### src/rtl/fetch_stage_pkg.sv
// rtl/fetch_stage_pkg.sv - shared widths, encodings and FSM state type for the fetch stage
//
// Purpose : single source for the fetch-stage word widths, the NOP and halt
//           encodings, and the two-state fetch FSM encoding.
// Contents: PC_W, INSTR_W, NOP_INSTR, HALT_WORD, state_t {FETCH, HALTED}.

package fetch_stage_pkg;

    localparam int PC_W    = 8;
    localparam int INSTR_W = 32;

    // All-zero word is the architectural NOP handed to decode for bubbles.
    localparam logic [31:0] NOP_INSTR = 32'h0000_0000;

    // Fetching this word stops the stage for good (until reset).
    localparam logic [31:0] HALT_WORD = 32'hFFFF_FFFF;

    typedef enum logic {
        FETCH  = 1'b0,
        HALTED = 1'b1
    } state_t;

endpackage

### src/rtl/fetch_stage_if_id_reg.sv
// rtl/fetch_stage_if_id_reg.sv - IF/ID pipeline register with load, hold and bubble controls
//
// Purpose : holds the instruction, its PC+1 and a valid flag between fetch
//           and decode.
// Ports   : clk, rst_n      - clock, asynchronous active-low reset
//           bubble          - clear to NOP / pc1=0 / valid=0 (wins over load)
//           load            - capture instr / pc1 and mark valid
//                             (neither asserted: hold current contents)
//           instr, pc1      - values captured on load
//           instr_q, pc1_q, valid_q - registered contents seen by decode

module if_id_reg #(
    parameter int PC_W    = 8,
    parameter int INSTR_W = 32
) (
    input  logic               clk,
    input  logic               rst_n,
    input  logic               bubble,
    input  logic               load,
    input  logic [INSTR_W-1:0] instr,
    input  logic [PC_W-1:0]    pc1,
    output logic [INSTR_W-1:0] instr_q,
    output logic [PC_W-1:0]    pc1_q,
    output logic               valid_q
);

    import fetch_stage_pkg::*;

    localparam logic [INSTR_W-1:0] NOP = INSTR_W'(NOP_INSTR);

    always_ff @(posedge clk or negedge rst_n) begin
        if (!rst_n) begin
            instr_q <= NOP;
            pc1_q   <= '0;
            valid_q <= 1'b0;
        end else if (bubble) begin
            instr_q <= NOP;
            pc1_q   <= '0;
            valid_q <= 1'b0;
        end else if (load) begin
            instr_q <= instr;
            pc1_q   <= pc1;
            valid_q <= 1'b1;
        end
    end

endmodule

### src/rtl/fetch_stage.sv
// rtl/fetch_stage.sv - instruction fetch: PC, next-PC selection, halt FSM and IF/ID register
//
// Purpose : owns the program counter, presents it as the word address to the
//           instruction memory, takes the instruction back in the same cycle
//           and registers it with PC+1 into IF/ID for decode.
// Ports   : clk, rst_n                      - clock, async active-low reset
//           pc_o                            - current PC / imem word address
//           instr_i                         - imem data for pc_o (combinational)
//           stall_i                         - hold PC and IF/ID
//           flush_i                         - bubble IF/ID
//           branch_taken_i, branch_target_i - redirect (highest priority)
//           jump_i, jump_target_i           - redirect (below branch)
//           if_id_instr_o, if_id_pc1_o, if_id_valid_o - IF/ID contents
//           halted_o                        - fetch stopped on the halt word

module fetch_stage #(
    parameter int                  PC_W      = fetch_stage_pkg::PC_W,
    parameter int                  INSTR_W   = fetch_stage_pkg::INSTR_W,
    parameter logic [PC_W-1:0]     RESET_PC  = '0,
    parameter logic [INSTR_W-1:0]  HALT_WORD = INSTR_W'(fetch_stage_pkg::HALT_WORD)
) (
    input  logic               clk,
    input  logic               rst_n,
    output logic [PC_W-1:0]    pc_o,
    input  logic [INSTR_W-1:0] instr_i,
    input  logic               stall_i,
    input  logic               flush_i,
    input  logic               branch_taken_i,
    input  logic [PC_W-1:0]    branch_target_i,
    input  logic               jump_i,
    input  logic [PC_W-1:0]    jump_target_i,
    output logic [INSTR_W-1:0] if_id_instr_o,
    output logic [PC_W-1:0]    if_id_pc1_o,
    output logic               if_id_valid_o,
    output logic               halted_o
);

    import fetch_stage_pkg::*;

    state_t          state;
    state_t          state_next;
    logic [PC_W-1:0] pc;
    logic [PC_W-1:0] pc_next;
    logic [PC_W-1:0] pc_plus1;
    logic            redirect;
    logic            is_halt_word;
    logic            halt_detect;
    logic            ifid_load;
    logic            ifid_bubble;

    // Natural wrap at 2^PC_W; no overflow indication is wanted.
    assign pc_plus1     = pc + 1'b1;
    assign redirect     = branch_taken_i | jump_i;
    assign is_halt_word = (instr_i == HALT_WORD);

    always_ff @(posedge clk or negedge rst_n) begin
        if (!rst_n) begin
            state <= FETCH;
            pc    <= RESET_PC;
        end else begin
            state <= state_next;
            pc    <= pc_next;
        end
    end

    always_comb begin
        state_next  = state;
        pc_next     = pc;
        halt_detect = 1'b0;
        ifid_load   = 1'b0;
        ifid_bubble = 1'b0;

        case (state)
            FETCH: begin
                // A halt word under redirect is wrong-path and is discarded;
                // under stall it is simply looked at again next cycle.
                halt_detect = is_halt_word && !redirect && !stall_i;

                // Redirect beats stall: decode has already resolved the
                // control transfer, so the held fetch is wrong-path anyway.
                // On halt the PC freezes at the halt word's address.
                if (branch_taken_i)
                    pc_next = branch_target_i;
                else if (jump_i)
                    pc_next = jump_target_i;
                else if (stall_i || halt_detect)
                    pc_next = pc;
                else
                    pc_next = pc_plus1;

                // The halt word itself is never passed on to decode.
                if (flush_i || redirect || halt_detect)
                    ifid_bubble = 1'b1;
                else if (!stall_i)
                    ifid_load = 1'b1;

                if (halt_detect)
                    state_next = HALTED;
            end

            HALTED: begin
                // Sticky: every control input is ignored, decode sees bubbles.
                ifid_bubble = 1'b1;
            end

            default: begin
                state_next  = FETCH;
                ifid_bubble = 1'b1;
            end
        endcase
    end

    if_id_reg #(
        .PC_W    (PC_W),
        .INSTR_W (INSTR_W)
    ) u_if_id_reg (
        .clk     (clk),
        .rst_n   (rst_n),
        .bubble  (ifid_bubble),
        .load    (ifid_load),
        .instr   (instr_i),
        .pc1     (pc_plus1),
        .instr_q (if_id_instr_o),
        .pc1_q   (if_id_pc1_o),
        .valid_q (if_id_valid_o)
    );

    assign pc_o     = pc;
    assign halted_o = (state == HALTED);

endmodule

### config.mk
export PLATFORM = ihp-sg13g2
export DESIGN_NAME = fetch_stage
export DESIGN_NICKNAME = d
export VERILOG_FILES = /design/src/rtl/fetch_stage_pkg.sv /design/src/rtl/fetch_stage_if_id_reg.sv /design/src/rtl/fetch_stage.sv
export SDC_FILE = /design/constraint.sdc
export NUM_CORES = 1
export LEC_CHECK = 0
export BUFFER_PORTS_ARGS = -buffer_cell sg13g2_buf_4
export CAP_MARGIN = 40
export CORE_MARGIN = 24
export CORE_UTILIZATION = 56
export CTS_CLUSTER_SIZE = 4
export DETAILED_ROUTE_END_ITERATION = 6
export GPL_TIMING_DRIVEN = 0
export PLACE_DENSITY = 0.88
export SLEW_MARGIN = 25
export SYNTH_ARGS = -nofsm -noshare
export SYNTH_HDL_FRONTEND = slang
export SYNTH_HIERARCHICAL = 1
export SYNTH_SLANG_ARGS = --single-unit
### constraint.sdc
create_clock -name clk -period 3.1 [get_ports clk]
set_clock_uncertainty 0.2 [all_clocks]
set_input_delay 0.31 -clock clk [delete_from_list [all_inputs] [get_ports clk]]
set_output_delay 0.31 -clock clk [all_outputs]
set_load 0.1 [all_outputs]
## Yosys cells after proc, flatten, opt, wreduce, memory -nomap -nowiden

Cells that the tools add are included.

- RAM bits: 0
- Memory bits (read-only): 0
- Memories: 0
- Word-level logic and storage cells: 35
- Input bits: 54
- Register bits after elaboration: 50
- Latch bits: 0
- Output and inout bits: 50

- Muxes and demuxes: 16
- Add/subtract/negate cells: 1
- Multiply operators: 0
- Shift operators: 0
- Divide/modulo/power cells: 0
- Reductions and logical operators: 9
- $lt $le $gt $ge: 0
- Equality and inequality tests: 2
- Bitwise operators: 2

Operator list:

| operator | number |
|---|---|
| 2-to-1 mux 32 bit | 2 |
| 2-to-1 mux 8 bit | 5 |
| == test 32 bit, second input constant | 1 |
| adder 8 x 1 -> 8 bit, second input constant | 1 |
| 2-to-1 mux 1 bit | 8 |
| logical OR 1 bit | 3 |
| != test 3 bit, second input constant | 1 |
| logical AND 1 bit | 2 |
| logical NOT 1 bit | 2 |
| one-hot mux 1 bit (2 select lines) | 1 |
| AND reduction 2 bit | 1 |
| nonzero test 2 bit | 1 |
| inverter 1 bit | 1 |
| OR 1 bit | 1 |

## Logic depth before layout (Yosys ltp)

Gate-level depths: netlist of the first run.

- Word-level depth: 9
- Gate-level depth with buffers: 11
- Depth with buffers taken out: 8

## Hierarchy

Netlist of the first run, hierarchy kept.

Modules (own cells, without submodules):

| module | cells each | times used | area an instance (um^2) | sequential area each (um^2) |
|---|---|---|---|---|
| if_id_reg | 177 | 1 | 3623.4 | 2008.5 |
| fetch_stage | 97 | 1 | 1360.8 | 440.9 |

## Worst setup path after synthesis of the first run

Ideal clock, no wire load.

- Path type: reg-to-reg
- From: reg pc[1] (netlist: pc_o[1])
- To: reg pc[7] (netlist: pc_o[7])
- Data arrival time: 1336 ps
- Data required time: 2774 ps
- Path slack: 1437 ps
- Path buffers: 0
- Cell stages (with the launch flop): 7
- Clock period less this slack: 1663 ps
- Cells stage by stage: dfrbpq_1 and4_1 nand4_1 xnor2_1 o21ai_1 o21ai_1 mux2_1

- Longest elaborated chain between the ends: 4

RTL lines:

| what | RTL line | source |
|---|---|---|
| start, declared | fetch_stage.sv:42 | `logic [PC_W-1:0] pc;` |
| start signal, assigned | fetch_stage.sv:62 | `pc <= pc_next;` |
| adder 8 x 1 -> 8 bit | fetch_stage.sv:52 | `assign pc_plus1 = pc + 1'b1;` |
| net pc_plus1[7] | fetch_stage.sv:44 | `logic [PC_W-1:0] pc_plus1;` |
| 2-to-1 mux 8 bit | fetch_stage.sv:86 | `else if (stall_i \|\| halt_detect)` |
| 2-to-1 mux 8 bit | fetch_stage.sv:84 | `else if (jump_i)` |
| 2-to-1 mux 8 bit | fetch_stage.sv:82 | `if (branch_taken_i)` |

The timed path passes the listed nets, and every way through them passes these cells. The select of a mux whose other input is x is not followed.
A chain may end at the register's enable or synchronous reset.

## Worst setup path after layout of the first run

- From: in branch_taken_i
- To: reg u_if_id_reg.pc1_q[6]

- Longest elaborated chain between the ends: 8

RTL lines:

| what | RTL line | source |
|---|---|---|
| start, declared | fetch_stage.sv:28 | `input logic branch_taken_i,` |
| OR 1 bit (*) | fetch_stage.sv:53 | `assign redirect = branch_taken_i \| jump_i;` |
| logical NOT 1 bit | fetch_stage.sv:77 | `halt_detect = is_halt_word && !redirect && !stall_i;` |
| logical AND 1 bit (2 in a row) | fetch_stage.sv:77 |  |
| logical OR 1 bit (*) | fetch_stage.sv:92 | `if (flush_i \|\| redirect \|\| halt_detect)` |
| 2-to-1 mux 1 bit (*) | fetch_stage.sv:92 |  |
| one-hot mux 1 bit (2 select lines) (*) | fetch_stage.sv:73 | `case (state)` |
| net ifid_bubble | fetch_stage.sv:49 | `logic ifid_bubble;` |
| 2-to-1 mux 8 bit or nonzero test 2 bit (tied branches) | -- |  |
| end signal, assigned | fetch_stage_if_id_reg.sv:42 | `pc1_q <= pc1;` |
| end, declared | fetch_stage_if_id_reg.sv:23 | `output logic [PC_W-1:0] pc1_q,` |

Mark *: on every way through the listed nets, which the timed path passes. The rest lies on a longest branch.

==> out/metrics.cfg, run 1 <==
[sta]
period_share_pct = 72.89
rsz0062_at_grt = no
drv_fanout = 0
setup_tns_ns = 0
worst_slack_ns = 0.8405
worstMarginPinSlew_ns = 0.4369
slew_headroom_pct = 82.58
holdWs_ns = 0.04466
final-setup-viol-count = 0
min_period_ns = 2.260
max_freq_mhz = 442.6
final-hold-violation-count = 0
slew_viol_final = 0

[route]
routed_wirelength_um = 12260
remaining_drc_errors = 0
drt_iter0_drc = 196
avgViaCountPerCell = 5.849
drt_pre_antenna_iters = 4
num_vias = 2433
wl_per_cell_um = 29.47
ant_nets = 0

[synthesis]
ys_seq_elements = 50
synth_comb_area_leader = simple AND/OR/NAND/NOR gates
synth_mux_area_share_pct = 1.092
yosys_warnings = 4
yosysSeqAreaShare_pct = 49.14
synth_cell_types = 29
synthCells = 274
syn_area_um2 = 4984
synth_top_area_cell = dfrbpq_1
yosys-top-cells-area = dfrbpq_1 (49%), a21oi_2 (11%), nand2b_1 (8.6%), nand2_1 (7.6%), buf_16 (4.6%)
syn_avg_cell_area_um2 = 18.19
synth-xor-area-share_pct = 2.039
synth-compound-area-share_pct = 15.40
yosys.area_share.simple_pct = 22.83
synth_ff_type = dfrbpq_1
synth_top_area_share_pct = 49.14
synth_nets = 328

[final_layout]
final_area_um2 = 6802
n_antenna_cell = 0
drive_gt1_share_pct = 40.87
stdcell_count = 416
area_growth_pct = 36.48
finalNetCount = 466

[floorplanning]
ioPinCount = 104
row_count = 24
die_w_um = 142.3
core-area_um2 = 8535
die-area_um2 = 20260
die_h_um = 142.3
tapCellCount = 0
initial_core_util_pct = 58.40

[pwr]
ir_worst_vdd_v = 0.002503
powerDensity_nw_per_um2 = 199.2
power_leakage_nw = 168.4

[flow_run]
cap_viol_max_count = 0

[grt]
grt_max_degree = 9
grt_pass1_vias = 2602
gr-usage-all-layers_pct = 8.555
grt_pass1_wl_um = 18730
grt_overflow = 0
antenna_found_initial = 0

[clocking]
postCtsSetupBuffers = 0
clock_latency_ns = 0.23
cts-hold-fix-buffers = 0
clkSinkCount = 50
clock_path_buffers = 2
numCtsBuffers = 9
clockRootBuffer = buf_4
clkTransAtPathRegs_ns = 0.05
cts_tree = built
cts_resized = 0
cts.htree.levels = 3

[worst_setup_path]
crit_path_end_kind = register
crit_type = primary input to register
cp_data_arrival_time_ns = 2.16
start_kind = primary input
crit_fanout = 8
ff2ff_setup_slack_ns = 1.14
worst_ep_required_time_ns = 3.00

[place]
dp_cells = 401
pre_cts_ws_ns = 0.5920
globalplace.congestion = 0.5369
post_dp_cell_area_um2 = 6639
dp_hpwl_um = 10070
io_buffers = 101

[worst_hold_path]
hold_path_class = primary input to register

[outcome]
status = complete, no violations

-- cells in the mapped netlist (4+ instances only) --
cell	number
nand2_1	52
a21oi_2	39
xnor2_1	5
o21ai_1	13
buf_8	7
nor2_1	8
nand4_1	9
buf_2	4
buf_16	5
nand2b_1	47
a21oi_1	8
dfrbpq_1	50
-- path summary, 6_finish.rpt --
path,startpoint,endpoint,cells after the start
setup / recovery,branch_taken_i,u_if_id_reg/pc1_q[6]$_DFFE_PN0P_,14
hold / removal,instr_i[28],u_if_id_reg/instr_q[28]$_DFFE_PN0P_,3
setup reg to reg,halted_o$_DFF_PN0_,u_if_id_reg/pc1_q[6]$_DFFE_PN0P_,9
hold reg to reg,u_if_id_reg/valid_q$_DFFE_PN0P_,u_if_id_reg/valid_q$_DFFE_PN0P_,2
max in group asynchronous,rst_n,u_if_id_reg/instr_q[14]$_DFFE_PN0P_,5
min in group asynchronous,rst_n,pc_o[7]$_DFFE_PN0P_,3
-- registers in the layout, indices dropped and copies added (netlist names) --
register,cells
u_if_id_reg/valid_q,1
halted_o,1
u_if_id_reg/pc1_q,8
pc_o,8
u_if_id_reg/instr_q,32
-- layer usage --
layer	wire, um	global-route usage, %	vias up
Metal1	-	-	1247
Metal2	6731	22.53	1142
Metal3	5330	12.71	44
Metal4	198	0.1617	0
Metal5	0	0	-
-- stage by stage --
stage                     utilization (%)  total power, mW
after global routing                79.70            1.395
after global placement              75.57            1.095
after detailed placement            77.78            1.106
after floorplan                         -            1.018
final                               79.70            1.355
after CTS                           79.70            1.359
-- critical path, cell delays in order --
cell	delay, ns
buf_8	0.05
buf_1	0.14
or2_2	0.15
nor3_2	0.05
nand4_1	0.05
nand2b_1	0.09
or3_1	0.16
nor2_1	0.15
buf_16	0.12
buf_1	0.35
buf_8	0.18
buf_1	0.18
nand2_1	0.11
a21oi_2	0.07
-- area by class of cell --
type	instances	area, um2
fill	364	1733
clock inverter	6	32.66
buffer	19	457.2
inverter	3	16.33
clock buffer	9	130.6
multi-input combinational	202	2061
sequential	50	2449
timing repair buffer	127	1655
-- cells in the final DEF, fill, tap and decap left out, types with 2 or more instances in the layout --
| master | synthesis | final |
|---|---|---|
| dfrbpq_1 | 50 | 50 |
| nor3_1 | 2 | 2 |
| buf_8 | 7 | 7 |
| nand4_1 | 9 | 9 |
| inv_1 | 3 | 9 |
| buf_16 | 5 | 5 |
| buf_4 | 1 | 111 |
| nand2_1 | 52 | 52 |
| buf_2 | 4 | 4 |
| nor2_1 | 8 | 8 |
| xnor2_1 | 5 | 5 |
| a21oi_2 | 39 | 39 |
| a21oi_1 | 8 | 8 |
| buf_1 | 2 | 28 |
| xor2_1 | 2 | 2 |
| or3_1 | 2 | 2 |
| nand3_1 | 3 | 3 |
| o21ai_1 | 13 | 13 |
| nand2b_1 | 47 | 47 |
| mux2_1 | 3 | 3 |
-- logic make-up (layout without fill, tap and decap cells) --
kind of cell           after synthesis  after routing
XOR/XNOR                             7              7
flip-flops                          50             50
multiplexers                         3              3
AO/OA/AOI/OAI                       61             61
buffers and inverters               22            164
AND/OR/NAND/NOR                    131            131
-- power breakdown --
group / switching (mW) / total, mW / internal (mW)
registers: 0.0129 / 0.897 / 0.884
clock network: 0.148 / 0.261 / 0.113
logic: 0.113 / 0.198 / 0.0852
Power figures use the tool's default switching activity.
==> run 2, diff against run 1 <==
ABC_AREA = 1   (was default)
CORE_UTILIZATION = 52   (was 56)
PLACE_DENSITY = 0.82   (was 0.88)
clock period = 2.2 ns   (was 3.1 ns; I/O delays follow)
==> out/metrics.cfg, run 2 <==
[synthesis]
synthTopCellsByCount = nand2_2 (85), dfrbpq_1 (50), nand3_1 (46)
synth_top_area_cell = dfrbpq_1
synth.most_common_cell = nand2_2
synth_nets = 358
synth_top_area_share_pct = 49.18
ys_seq_elements = 50
synth_ff_type = dfrbpq_1
synth_cell_types = 23
syn_area_um2 = 4981
synthCells = 304
yosys-top-cells-area = dfrbpq_1 (49%), nand2_2 (19%), nand3_1 (8.4%), nand2_1 (5.4%), o21ai_1 (3.1%)
yosysSeqAreaShare_pct = 49.18
syn_avg_cell_area_um2 = 16.38
yosys_warnings = 4

[grt]
grt_overflow = 0
antenna_found_initial = 0
grt_pass1_vias = 2771
gr-usage-all-layers_pct = 8.266
grt_pass1_wl_um = 19400
grt_max_degree = 9

[worst_setup_path]
cp_cell_sequence = dlygate4sd3_1 > buf_4 > nand2_1 > nor2_1 > nor2b_1 > nand3_1 > nand2_1 > or3_2 > nor2_1 > buf_8 > nor2_2 > buf_8 > buf_2 > nand2_2 > nand2_2
path_buf_inv = 5
crit_cells = 15
startpoint = instr_i[2]
worst_ep_required_time_ns = 2.12
start_kind = primary input
ff2ff_setup_slack_ns = 0.65
crit_type = primary input to register
crit_fanout = 8
cpLargestDelayFamily = simple AND/OR/NAND/NOR gates
max_stage_delay_ns = 0.36
reg2reg_depth = 9
cp_data_arrival_time_ns = 1.98
crit_slowest_cell = dlygate4sd3_1
crit_path_end_kind = register
crit-reg2reg-capture = u_if_id_reg/instr_q[11]$_DFFE_PN0P_
rr_startpoint = halted_o$_DFF_PN0_
cp-endpoint = u_if_id_reg/instr_q[13]$_DFFE_PN0P_

[final_layout]
stdcell_count = 478
area_growth_pct = 47.32
final_area_um2 = 7337
n_antenna_cell = 0
finalNetCount = 528
largest_reg_flops = 32
final_common_cell = buf_4
drive_gt1_share_pct = 46.03
regMostFlops = u_if_id_reg/instr_q
layout_common_cells = buf_4 (112), nand2_2 (85), dfrbpq_1 (50)

[pwr]
clockPowerShare_pct = 21.3
ir_worst_vdd_v = 0.003765
p_switching_uw = 257.8
internal_power_mw = 1.454
p_seq_share_pct = 70.4
switching_share_pct = 15.06
powerDensity_nw_per_um2 = 233.3
combPwrFrac_pct = 8.3
power_leakage_nw = 187.8

[route]
wl_metal4_um = 812
avgViaCountPerCell = 5.544
ant_nets = 0
metal3_length_um = 5391
routed_wirelength_um = 12940
metal2_length_um = 6733
wl_per_cell_um = 27.08
drt_iter0_drc = 198
num_vias = 2650
remaining_drc_errors = 0
drt_pre_antenna_iters = 4

[sta]
worstMarginPinSlew_ns = 0.2384
holdWs_ns = 0.008101
min_period_ns = 2.066
period_share_pct = 93.89
slew_viol_final = 0
max_freq_mhz = 484.1
slew_headroom_pct = 90.49
final-hold-violation-count = 0
drv_fanout = 0
final-setup-viol-count = 0
rsz0062_at_grt = no
worst_slack_ns = 0.1345

[place]
post_dp_cell_area_um2 = 6643
pre_cts_ws_ns = -0.2180
dp_cells = 431
io_buffers = 102
globalplace.congestion = 0.5517
dp_hpwl_um = 9981

[clocking]
clkTransAtPathRegs_ns = 0.05
clock_path_buffers = 2
cts.htree.levels = 3
clock_latency_ns = 0.23
clkSinkCount = 50
cts_tree = built
clockRootBuffer = buf_4
numCtsBuffers = 9
postCtsSetupBuffers = 0

[floorplanning]
die_w_um = 145.9
die-area_um2 = 21280
row_count = 25
core-area_um2 = 9208
die_h_um = 145.9
tapCellCount = 0
initial_core_util_pct = 54.09
ioPinCount = 104

[worst_hold_path]
hold_path_class = primary input to register
hold_path_startpoint = branch_target_i[5]

[flow_run]
cap_viol_max_count = 0

[outcome]
status = complete, no violations

run 2: stage by stage:
step           TNS, ns  power [mW]  util [%]
6_report             0       1.712     79.68
5_1_grt              0       1.763     79.68
4_1_cts              0       1.718     79.59
3_5_place_dp    -6.539       1.327     72.14
3_3_place_gp         0       1.319     70.17
2_1_floorplan        0       1.248         -
run 2: kinds of logic after synthesis:
group	Yosys count	synth area share (%)
buffers and inverters	27	7.250
AND/OR/NAND/NOR	201	38.40
XOR/XNOR	4	1.166
flip-flops	50	49.18
AO/OA/AOI/OAI	22	4.007
run 2: per-layer routing:
layer / share of wire (%) / GRT usage, %
Metal5: 0.039 / 0
Metal4: 6.3 / 1.005
Metal3: 42 / 11.93
Metal2: 52 / 21.37
run 2: how the worst min path moves through the flow:
stage	cells past startpoint	slack (ns)	to
floorplan	0	0.12	halted_o$_DFF_PN0_
global placement	2	0.08	u_if_id_reg/instr_q[13]$_DFFE_PN0P_
detailed placement	2	0.08	u_if_id_reg/instr_q[19]$_DFFE_PN0P_
CTS	3	0.0001	pc_o[5]$_DFFE_PN0P_
global route	3	0.002	pc_o[5]$_DFFE_PN0P_
finish	3	0.008	pc_o[5]$_DFFE_PN0P_
run 2: final cells by class:
class                           instances  area, um2
Buffer                                 15      237.7
Clock buffer                            9      130.6
Clock inverter                          6      32.66
Fill cell                             392       1871
Inverter                               12      123.4
Multi-Input combinational cell        227       2170
Sequential cell                        50       2449
Timing Repair Buffer                  159       2194
run 2: power groups by stage:
stage | logic [mW] | registers [mW] | clock network, mW
6_report | 0.143 | 1.20 | 0.365
5_1_grt | 0.152 | 1.20 | 0.410
4_1_cts | 0.142 | 1.20 | 0.372
3_5_place_dp | 0.105 | 1.22 | 0
3_3_place_gp | 0.0969 | 1.22 | 0
2_1_floorplan | 0.0249 | 1.22 | 0
run 2: repair_timing:
item,4_1_cts,5_1_grt
setup endpoints to repair,0,32
hold endpoints to repair,32,0
hold buffers,32,0
gates resized for setup,0,5
run 2: worst reg2reg max path, delay by kind of cell (launching register included):
kind,cells,stage delay [ns]
flops,1,0.19
buf+inv,4,0.44
simple gates,5,0.59
==> run 3, diff against run 2 <==
PLACE_DENSITY = default   (was 0.82)
PLACE_DENSITY_LB_ADDON = 0.2   (was default)
==> out/metrics.cfg, run 3 (synthesis results as in run 2) <==
[worst_setup_path]
crit_type = primary input to register
max_stage_delay_ns = 0.37
cp_data_arrival_time_ns = 1.98
start_kind = primary input
crit_slowest_cell = dlygate4sd3_1
cp_cell_sequence = dlygate4sd3_1 > buf_4 > nand2_1 > nor2_1 > nor2b_1 > nand3_1 > nand2_1 > or3_2 > nor2_1 > buf_8 > nor2_2 > buf_8 > buf_2 > nand2_2 > nand2_2
worst_ep_required_time_ns = 2.12
crit_fanout = 8
crit_path_end_kind = register

[floorplanning]
die-area_um2 = 21280
core-area_um2 = 9208
die_h_um = 145.9
die_w_um = 145.9
ioPinCount = 104
row_count = 25
tapCellCount = 0
initial_core_util_pct = 54.09

[sta]
final-setup-viol-count = 0
drv_fanout = 0
slew_headroom_pct = 89.93
period_share_pct = 93.47
worstMarginPinSlew_ns = 0.2525
rsz0062_at_grt = no
setup_tns_ns = 0
worst_slack_ns = 0.1437
final-hold-violation-count = 0
max_freq_mhz = 486.3
min_period_ns = 2.056
slew_viol_final = 0

[clocking]
clockRootBuffer = buf_4
clock_latency_ns = 0.24
cts_tree = built
cts.htree.levels = 3
clock_path_buffers = 2
numCtsBuffers = 9
clkSinkCount = 50
clkTransAtPathRegs_ns = 0.05
postCtsSetupBuffers = 0

[route]
wl_per_cell_um = 26.98
avgViaCountPerCell = 5.530
drt_pre_antenna_iters = 4
remaining_drc_errors = 0
drt_iter0_drc = 166
routed_wirelength_um = 12930
ant_nets = 0
num_vias = 2649

[grt]
grt_pass1_vias = 2730
grt_pass1_wl_um = 19580
antenna_found_initial = 0
gr-usage-all-layers_pct = 8.336
grt_max_degree = 9
grt_overflow = 0

[final_layout]
fill_cells = 385
regMostFlops = u_if_id_reg/instr_q
area.sequential_um2 = 2449
n_antenna_cell = 0
drive_gt1_share_pct = 45.93
final_area_um2 = 7354
layout_common_cells = buf_4 (112), nand2_2 (85), dfrbpq_1 (50)
largest_reg_flops = 32
area_growth_pct = 47.65
multi_input_area_um2 = 2170
finalNetCount = 529
final_common_cell = buf_4

[pwr]
powerDensity_nw_per_um2 = 233.6
power_leakage_nw = 187.8
total_power_mw = 1.718
ir_worst_vdd_v = 0.003158

[place]
dp_hpwl_um = 10100
globalplace.congestion = 0.5329
pre_cts_ws_ns = -0.1973
post_dp_cell_area_um2 = 6643
io_buffers = 102

[outcome]
status = complete, no violations

[flow_run]
cap_viol_max_count = 0

[worst_hold_path]
hold_path_class = primary input to register

-- run 3: what timing repair did --
item                                   4_1_cts  5_1_grt
setup endpoints to repair                    0       32
resized for setup                            0        5
hold buffers                                33        0
endpoints found under the hold margin       33        0
-- run 3: final timing paths --
kind / slack (ns) / startpoint / endpoint / cells past startpoint
max: 0.14 / instr_i[5] / u_if_id_reg/instr_q[17]$_DFFE_PN0P_ / 15
min: 0.02 / flush_i / u_if_id_reg/valid_q$_DFFE_PN0P_ / 3
max reg2reg: 0.65 / halted_o$_DFF_PN0_ / u_if_id_reg/pc1_q[6]$_DFFE_PN0P_ / 9
min reg2reg: 0.10 / u_if_id_reg/instr_q[14]$_DFFE_PN0P_ / u_if_id_reg/instr_q[14]$_DFFE_PN0P_ / 2
max in group asynchronous: 0.97 / rst_n / u_if_id_reg/instr_q[27]$_DFFE_PN0P_ / 5
min in group asynchronous: 0.28 / rst_n / u_if_id_reg/instr_q[6]$_DFFE_PN0P_ / 3
-- run 3: stage by stage --
| stage | utilization, % | hold slack [ns] | std cells |
|---|---|---|---|
| 2_1_floorplan | - | 0.1170 | 304 |
| 3_3_place_gp | 70.17 | 0.07772 | 406 |
| 3_5_place_dp | 72.14 | 0.08110 | 431 |
| 4_1_cts | 79.76 | 0.01841 | 479 |
| 5_1_grt | 79.86 | 0.01243 | 479 |
| 6_report | 79.86 | 0.02121 | 479 |
-- run 3: routing by layer --
layer | routed length, um | vias up | GRT usage, %
Metal3 | 5118 | 39 | 11.29
Metal4 | 357 | 0 | 0
Metal1 | - | 1367 | -
Metal2 | 7450 | 1243 | 23.53
Metal5 | 0 | - | 0
-- run 3: final cells by class --
type | count | share of cell area, %
flip-flops and latches | 50 | 33.31
repair buffers | 160 | 30.05
multi-input cells | 227 | 29.51
plain buffers | 15 | 3.232
clock buffers | 9 | 1.776
inverters | 12 | 1.678
clock inverters | 6 | 0.4441
-- run 3: where the power goes --
| group | internal (mW) | switching [mW] |
|---|---|---|
| combinational | 0.0912 | 0.0525 |
| clock | 0.159 | 0.211 |
| sequential | 1.20 | 0 |
-- run 3: worst max-delay path: cells and delay by family --
kind | cells | cell delay [ns]
AND/OR/NAND/NOR | 10 | 0.91
buffers and inverters | 5 | 0.83
